==> config.mk <==
export PLATFORM = asap7
export DESIGN_NAME = panel_power_sequencer
export DESIGN_NICKNAME = d
export VERILOG_FILES = /design/src/rtl/dsi_pkg.sv /design/src/rtl/seq_timer.sv /design/src/rtl/panel_power_sequencer.sv
export SDC_FILE = /design/constraint.sdc
export NUM_CORES = 1
export LEC_CHECK = 0
export ABC_AREA = 1
export BUFFER_PORTS_ARGS = -buffer_cell BUFx2_ASAP7_75t_R
export CORE_UTILIZATION = 35
export CORNER = WC
export CTS_CLUSTER_DIAMETER = 40
export DETAILED_ROUTE_END_ITERATION = 8
export PLACE_DENSITY = 0.61
export SYNTH_ARGS = -nofsm -noshare
export SYNTH_HDL_FRONTEND = slang
export SYNTH_SLANG_ARGS = --single-unit
==> constraint.sdc <==
# times in ps, capacitances in fF
create_clock -name clk -period 733 [get_ports clk]
set_clock_uncertainty 5 [all_clocks]
set_input_delay 0 -clock clk [delete_from_list [all_inputs] [get_ports clk]]
set_output_delay 0 -clock clk [all_outputs]
set_load 0.5 [all_outputs]
==> src/rtl/dsi_pkg.sv <==
// rtl/dsi_pkg.sv - shared state encodings, output table and timing helpers for the panel power sequencer
package dsi_pkg;

  typedef enum logic [3:0] {
    S_OFF,
    S_VDD,
    S_AVDD,
    S_RST_REL,
    S_ON,
    S_DSI_OFF,
    S_PD_RST,
    S_PD_AVDD,
    S_FAULT
  } seq_state_t;

  typedef struct packed {
    logic vdd;
    logic avdd;
    logic prst_n;
    logic dsi;
    logic ready;
  } seq_out_t;

  localparam seq_out_t OUT_OFF     = 5'b00000;
  localparam seq_out_t OUT_VDD     = 5'b10000;
  localparam seq_out_t OUT_AVDD    = 5'b11000;
  localparam seq_out_t OUT_RST_REL = 5'b11100;
  localparam seq_out_t OUT_ON      = 5'b11111;

  // A timed state ends on the cycle the counter reaches this limit; 0 and 1 both mean one cycle.
  function automatic logic [23:0] wait_limit(input logic [23:0] t);
    return (t == 24'd0) ? 24'd0 : t - 24'd1;
  endfunction

  function automatic seq_out_t state_outputs(input seq_state_t s);
    case (s)
      S_VDD:     return OUT_VDD;
      S_AVDD:    return OUT_AVDD;
      S_RST_REL: return OUT_RST_REL;
      S_ON:      return OUT_ON;
      S_DSI_OFF: return OUT_RST_REL;
      S_PD_RST:  return OUT_AVDD;
      S_PD_AVDD: return OUT_VDD;
      default:   return OUT_OFF;
    endcase
  endfunction

endpackage

==> src/rtl/seq_timer.sv <==
// rtl/seq_timer.sv - clearable saturating up-counter used to time sequencer states
module seq_timer #(
  parameter int WIDTH = 24
) (
  input  logic             clk,
  input  logic             rst_n,
  input  logic             clear,
  output logic [WIDTH-1:0] count
);

  always_ff @(posedge clk) begin
    if (!rst_n) begin
      count <= '0;
    end else if (clear) begin
      count <= '0;
    end else if (count != {WIDTH{1'b1}}) begin
      count <= count + 1'b1;
    end
  end

endmodule

==> src/rtl/panel_power_sequencer.sv <==
// rtl/panel_power_sequencer.sv - DSI panel supply/reset/enable power-up and power-down sequencer
module panel_power_sequencer
  import dsi_pkg::*;
#(
  parameter logic [23:0] T_VDD     = 24'd50000,
  parameter logic [23:0] T_AVDD    = 24'd50000,
  parameter logic [23:0] T_INIT    = 24'd600000,
  parameter logic [23:0] T_DSI_OFF = 24'd10000,
  parameter logic [23:0] T_PD      = 24'd10000,
  parameter logic [23:0] T_PG_TO   = 24'd1000000
) (
  input  logic clk,
  input  logic rst_n,
  input  logic en,
  input  logic pwr_good,
  output logic vdd_en,
  output logic avdd_en,
  output logic panel_rst_n,
  output logic dsi_en,
  output logic ready,
  output logic fault
);

  localparam logic [23:0] LIM_VDD  = wait_limit(T_VDD);
  localparam logic [23:0] LIM_AVDD = wait_limit(T_AVDD);
  localparam logic [23:0] LIM_INIT = wait_limit(T_INIT);
  localparam logic [23:0] LIM_DSI  = wait_limit(T_DSI_OFF);
  localparam logic [23:0] LIM_PD   = wait_limit(T_PD);
  localparam logic [23:0] LIM_PGTO = wait_limit(T_PG_TO);

  seq_state_t  state;
  seq_state_t  state_next;
  seq_out_t    outs_q;
  logic [23:0] count;

  seq_timer #(.WIDTH(24)) u_timer (
    .clk   (clk),
    .rst_n (rst_n),
    .clear (state_next != state),
    .count (count)
  );

  // A dropped en request during power-up aborts straight into power-down, ahead of timeouts.
  always_comb begin
    state_next = state;
    case (state)
      S_OFF:     if (en) state_next = S_VDD;
      S_VDD: begin
        if (!en)                   state_next = S_PD_RST;
        else if (count == LIM_VDD) state_next = S_AVDD;
      end
      S_AVDD: begin
        if (!en)                                   state_next = S_PD_RST;
        else if (!pwr_good && count == LIM_PGTO)   state_next = S_FAULT;
        else if (pwr_good && count >= LIM_AVDD)    state_next = S_RST_REL;
      end
      S_RST_REL: begin
        if (!en)                    state_next = S_PD_RST;
        else if (count == LIM_INIT) state_next = S_ON;
      end
      S_ON: begin
        if (!pwr_good) state_next = S_PD_RST;
        else if (!en)  state_next = S_DSI_OFF;
      end
      S_DSI_OFF: if (count == LIM_DSI) state_next = S_PD_RST;
      S_PD_RST:  if (count == LIM_PD)  state_next = S_PD_AVDD;
      S_PD_AVDD: if (count == LIM_PD)  state_next = S_OFF;
      S_FAULT:   if (!en)              state_next = S_OFF;
      default:                         state_next = S_OFF;
    endcase
  end

  // Outputs are registered from the next-state decode so they switch with the state register.
  always_ff @(posedge clk) begin
    if (!rst_n) begin
      state  <= S_OFF;
      outs_q <= OUT_OFF;
      fault  <= 1'b0;
    end else begin
      state  <= state_next;
      outs_q <= state_outputs(state_next);
      if (state_next == S_FAULT) begin
        fault <= 1'b1;
      end else if (state_next == S_OFF) begin
        fault <= 1'b0;
      end
    end
  end

  assign vdd_en      = outs_q.vdd;
  assign avdd_en     = outs_q.avdd;
  assign panel_rst_n = outs_q.prst_n;
  assign dsi_en      = outs_q.dsi;
  assign ready       = outs_q.ready;

endmodule

==> flow_summary.toml, run 1 <==
[status]
run_status = "completed"

[setup_path]
critPathArrivalTime_ps = 699
critPathKind = "reg -> reg"
worst_setup_path_end_kind = "flip-flop"
cp-endpoint = "u_timer.count[13]"
critPathRequiredTime_ps = 799
rr_startpoint = "u_timer.count[22]"
worst_setup_path_startpoint = "u_timer.count[22]"
ff2ff_path_depth = 14
critical_path.reg2reg.endpoint = "u_timer.count[13]"
timing.critical_path.fanout_max = 9
reg2reg_setup_slack_ps = 100
worst_setup_path_start_kind = "flip-flop"

[power_and_ir_drop]
power_leakage_uw = 0.515
p_total_uw = 143
p_per_area_nw_per_um2 = 3100
ir_drop_v = 0.00265

[clock_network]
clock_sinks = 33
worstSkewPairLatency_ps = 81
postCtsResizedCells = 0
cts_setup_buffers = 0
numCtsBuffers = 5
cts_buffer_depth = 2
path_clk_slew_ps = 33
clock_tree.htree_level_count = 2
cts_hold_buffers = 2
tritoncts_clock_tree = "built"
root_buffer = "BUFx4_ASAP7_75t_R"

[grt]
wire_length_of_the_first_global_routing_pass_um = 1140
grt_pass1_vias = 2530
globalRouteTotalUtil = 0.0514
maximum_number_of_pins_on_one_net_before_global_route_repair = 25
grt_overflow = 0

[floorplan]
horizontal_die_dimension_um = 13.1
core_area_um2 = 119
start_util = 0.360
placement_rows = 40
boundaryPins = 10
fp.dieArea_um2 = 171
height_of_the_chip_um = 13.1

[sta]
report.final.setup_viol = 0
fmaxAchievable_ghz = 1.58
worst_slew_pin_slew_ps = 175
maxSlewHeadroom = 0.453
slew_violations = 0
timing.final.hold_violations = 0
setup-tns-final_ps = 0
setup_ws_ps = 100
timing.final.crit_period_ps = 633
setup_repair_after_global_routing_missed_its_margin = "false"
final_min_period_over_clock_period = 0.863

[routing]
drc = 0
vias = 2564
detailedRoute.firstIterationViolations = 36
via_per_inst = 5.87
ant_nets = 0
m4_length_um = 28
totalWireLength_um = 644
m2Wirelength_um = 278
first_pass_iters = 3
route.detailed.wl_per_inst_um = 1.47
routed-wl-m3_um = 322

[synth]
synthCells = 341
yosysWarnings = 1
ys_ff_latch = 33
synth_flop_cell = "DFFHQNx1_ASAP7_75t_R"
synthesis.area_um2 = 42.9
yosysTopAreaCellShare = 0.225
fraction_of_registers_with_async_set_or_reset_after_synthesis = 0
synth_commonest_cells = "NAND2x1_ASAP7_75t_R, INVx1_ASAP7_75t_R, NOR2x1_ASAP7_75t_R"
syn-mean-instance-area_um2 = 0.126
most_numerous_cell_in_the_yosys_netlist = "NAND2x1_ASAP7_75t_R"
synth.yosys.seq_area_share = 0.225
synth_top_cells_by_area = "DFFHQNx1_ASAP7_75t_R, NOR3x2_ASAP7_75t_R, NAND2x1_ASAP7_75t_R"
yosysUniqueCellTypes = 30
synth_area_leader_cell = "DFFHQNx1_ASAP7_75t_R"
synth_nets = 345

[final_layout]
drive_gt1_frac = 0.280
fill_cells = 558
area_growth_pct = 7.69
final_net_count = 360
antenna_diodes = 0
layout.cell_area.non_filler_um2 = 46.1

[worst_hold_path]
hold_path_class = "in -> reg"

[placement]
placed_area_um2 = 45.2
place.port_buffers = 9
dp_slack_ps = 106
routabilityCongestion = 0.535
place.detailed.hpwl_um = 527

[run]
max_cap_viol_count = 0
[area by class of cell]
class,instances,area (um2),area share
repair buffers,18,1.53,0.0332
multi-input cells,246,29.5,0.640
inverters,52,2.35,0.0509
flip-flops and latches,33,9.62,0.209
well taps,80,2.33,0.0506
clock buffers,7,0.700,0.0152
clock inverters,1,0.0729,0.00158
[report_power, final]
group | total [uW] | internal (uW) | switching (uW)
combinational | 66.3 | 17.9 | 48.0
clock | 27.7 | 13.0 | 14.7
sequential | 48.8 | 46.7 | 2.02
total | 143 | 77.7 | 64.7
[registers in the layout, summed over array words and instances, names as in the netlist]
name,flops
state,4
dsi_en,1
vdd_en,1
avdd_en,1
fault,1
panel_rst_n,1
u_timer.count,24
[layer usage]
metal / vias up / share of wire / GRT usage
M7: - / 0 / 0
M6: 0 / 0 / 0
M5: 0 / 0.020 / 0.0125
M4: 12 / 0.043 / 0.0140
M3: 56 / 0.50 / 0.104
M2: 1412 / 0.43 / 0.119
M1: 1084 / - / -
[cells in the final DEF (no fill, tap or decap), types with 2 or more instances in the layout]
master                count
XNOR2x2_ASAP7_75t_R       5
BUFx3_ASAP7_75t_R         2
NAND2x1_ASAP7_75t_R      53
AOI21x1_ASAP7_75t_R      12
INVx3_ASAP7_75t_R         3
OAI21x1_ASAP7_75t_R      23
NAND3x1_ASAP7_75t_R       6
OR3x1_ASAP7_75t_R         7
BUFx4_ASAP7_75t_R         5
NOR2x1_ASAP7_75t_R       37
XOR2x2_ASAP7_75t_R        7
OA21x2_ASAP7_75t_R        3
NAND2x2_ASAP7_75t_R       8
NOR3x1_ASAP7_75t_R        8
AND2x2_ASAP7_75t_R       20
NOR2x2_ASAP7_75t_R        6
INVx1_ASAP7_75t_R        49
BUFx6f_ASAP7_75t_R        2
AND3x1_ASAP7_75t_R       13
AO21x1_ASAP7_75t_R       12
BUFx2_ASAP7_75t_R        14
DFFHQNx1_ASAP7_75t_R     33
NOR3x2_ASAP7_75t_R       20
[critical path, cell delays in order (launching register included)]
cell                  delay, ps
DFFHQNx1_ASAP7_75t_R        111
NAND2x2_ASAP7_75t_R          36
NOR2x2_ASAP7_75t_R           30
AND2x2_ASAP7_75t_R           49
NAND2x2_ASAP7_75t_R          31
NOR2x2_ASAP7_75t_R           24
INVx2_ASAP7_75t_R            16
AOI21x1_ASAP7_75t_R          27
OAI21x1_ASAP7_75t_R          42
INVx1_ASAP7_75t_R            25
OAI21x1_ASAP7_75t_R          23
NAND2x1_ASAP7_75t_R          23
NAND2x2_ASAP7_75t_R          73
BUFx5_ASAP7_75t_R            80
NOR3x2_ASAP7_75t_R           21
[cells by family (layout without fill, tap and decap cells)]
family,after synthesis,in the layout,share of synthesized area
flip-flops,33,33,0.225
AO/OA/AOI/OAI,52,52,0.134
XOR/XNOR,12,12,0.0449
buffers and inverters,62,78,0.0861
AND/OR/NAND/NOR,182,182,0.511
[through the flow]
stage,util,instances,hold slack (ps)
finish,0.388,437,5.76
global placement,0.380,427,42.7
global route,0.388,437,6.36
CTS,0.388,437,3.29
detailed placement,0.380,427,42.8
floorplan,-,341,0.369
[worst min-delay path by stage]
stage | from | endpoint | slack [ps] | cells after the start
after floorplan | rst_n | vdd_en | 0.4 | 2
after global placement | rst_n | vdd_en | 43 | 3
after detailed placement | rst_n | vdd_en | 43 | 3
after CTS | rst_n | vdd_en | 3 | 5
after global routing | rst_n | vdd_en | 6 | 5
final | rst_n | vdd_en | 6 | 5
Note: power is estimated with default switching activity, not from simulation.
==> run 2: changes to the inputs <==
--- a/config.mk
+++ b/config.mk
@@ -7,11 +7,11 @@
 export LEC_CHECK = 0
 export ABC_AREA = 1
 export BUFFER_PORTS_ARGS = -buffer_cell BUFx2_ASAP7_75t_R
-export CORE_UTILIZATION = 35
+export CORE_UTILIZATION = 40
 export CORNER = WC
 export CTS_CLUSTER_DIAMETER = 40
 export DETAILED_ROUTE_END_ITERATION = 8
-export PLACE_DENSITY = 0.61
+export PLACE_DENSITY = 0.67
 export SYNTH_ARGS = -nofsm -noshare
 export SYNTH_HDL_FRONTEND = slang
 export SYNTH_SLANG_ARGS = --single-unit
==> flow_summary.toml, run 2 (synthesis gave the netlist of run 1 again) <==
[clock_network]
tritoncts_clock_tree = "built"
clock_tree.htree_level_count = 2
path_clk_slew_ps = 50
worstSkewPairLatency_ps = 78
clock_sinks = 33
cts_setup_buffers = 0
numCtsBuffers = 5
cts_buffer_depth = 2
root_buffer = "BUFx2_ASAP7_75t_R"

[floorplan]
height_of_the_chip_um = 12.4
placement_rows = 38
boundaryPins = 10
fp.dieArea_um2 = 153
core_area_um2 = 106
horizontal_die_dimension_um = 12.4
start_util = 0.405

[final_layout]
drive_gt1_frac = 0.288
final_cell_mix = "NAND2x1_ASAP7_75t_R, INVx1_ASAP7_75t_R, NOR2x1_ASAP7_75t_R"
most_common_library_cell_in_the_layout_ignoring_fill_and_taps = "NAND2x1_ASAP7_75t_R"
largestRegisters = "u_timer.count (24), state (4)"
final_net_count = 364
regMostFlops = "u_timer.count"
area_growth_pct = 7.79
final_cells = 437
largest_register_ffs = 24
antenna_diodes = 0

[sta]
setup_repair_after_global_routing_missed_its_margin = "false"
timing.final.hold_violations = 0
timing.final.crit_period_ps = 645
fin_worst_hold_slack_ps = 21.1
report.final.setup_viol = 0
setup-tns-final_ps = 0
slew_violations = 0
fmaxAchievable_ghz = 1.55
maxSlewHeadroom = 0.507
final_min_period_over_clock_period = 0.880
worst_slew_pin_slew_ps = 158

[setup_path]
critPathKind = "reg -> reg"
worst_setup_path_start_kind = "flip-flop"
timing.critical_path.fanout_max = 9
critPathArrivalTime_ps = 714
critPathRequiredTime_ps = 802
worst_setup_path_end_kind = "flip-flop"

[routing]
routed-wl-m3_um = 345
ant_nets = 0
via_per_inst = 5.85
detailedRoute.firstIterationViolations = 26
drc = 0
totalWireLength_um = 652
route.detailed.wl_per_inst_um = 1.49
route.top_layer_used = "M5"
m2Wirelength_um = 269
vias = 2555
m4_length_um = 27
first_pass_iters = 2

[run]
max_cap_viol_count = 0

[grt]
wire_length_of_the_first_global_routing_pass_um = 1160
globalRouteTotalUtil = 0.0583
grt_overflow = 0
grt_pass1_vias = 2560
maximum_number_of_pins_on_one_net_before_global_route_repair = 13

[placement]
place.port_buffers = 9
place.detailed.hpwl_um = 549
routabilityCongestion = 0.544
numPlacedInstances = 425

[status]
run_status = "completed"

[power_and_ir_drop]
p_total_uw = 141
ir_drop_v = 0.00196
power_leakage_uw = 0.515
p_per_area_nw_per_um2 = 3060

[worst_hold_path]
hold_path_class = "in -> reg"
[run 2: cell types whose count changed in the layout (fill, tap and decap cells not counted)]
cell	previous run	this run
BUFx2_ASAP7_75t_R	14	24
BUFx3_ASAP7_75t_R	2	0
BUFx4_ASAP7_75t_R	5	0
BUFx5_ASAP7_75t_R	1	2
[run 2: area by class of cell]
| type | instances | area (um2) |
|---|---|---|
| well taps | 76 | 2.22 |
| fillers | 547 | 59.6 |
| repair buffers | 22 | 1.84 |
| inverters | 52 | 2.35 |
| flip-flops and latches | 33 | 9.62 |
| multi-input cells | 246 | 29.5 |
| clock inverters | 1 | 0.0729 |
| clock buffers | 7 | 0.554 |
[run 2: path summary, 6_finish.rpt]
check / startpoint / end / slack, ps / cells after the start
setup / recovery: u_timer.count[22] / u_timer.count[2] / 88 / 14
hold / removal: en / state[2] / 21 / 5
setup reg to reg: u_timer.count[22] / u_timer.count[2] / 88 / 14
hold reg to reg: fault / fault / 88 / 3
[run 2: worst max-delay path, cell delays in order (launching register included)]
cell	delay, ps
DFFHQNx1_ASAP7_75t_R	114
NAND2x2_ASAP7_75t_R	36
NOR2x2_ASAP7_75t_R	29
AND2x2_ASAP7_75t_R	49
NAND2x2_ASAP7_75t_R	30
NOR2x2_ASAP7_75t_R	24
INVx2_ASAP7_75t_R	16
AOI21x1_ASAP7_75t_R	25
OAI21x1_ASAP7_75t_R	41
INVx1_ASAP7_75t_R	25
OAI21x1_ASAP7_75t_R	24
NAND2x1_ASAP7_75t_R	23
NAND2x2_ASAP7_75t_R	72
BUFx5_ASAP7_75t_R	91
NOR3x1_ASAP7_75t_R	29
[run 2: power breakdown]
part           internal (uW)  switching, uW
clock network           8.86           14.4
registers               46.5           2.07
logic                   20.3           48.7
total                   75.7           65.2
[run 2: stage by stage]
stage | setup slack, ps | util | cell area [um2]
after floorplan | 184 | - | 42.9
after global placement | 98.5 | 0.428 | 45.3
after detailed placement | 96.0 | 0.428 | 45.3
after CTS | 87.4 | 0.436 | 46.2
after global routing | 50.6 | 0.436 | 46.2
final | 88.1 | 0.436 | 46.2
[run 2: repair_timing]
action / in CTS / in global routing
hold endpoints to repair: 9 / 0
resized for setup: 0 / 0
hold buffers: 4 / 0
[run 2: layer usage]
metal  track usage  vias up
M7               0        -
M6               0        0
M5          0.0115        0
M4          0.0143       14
M3           0.126       59
M2           0.129     1391
M1               -     1091
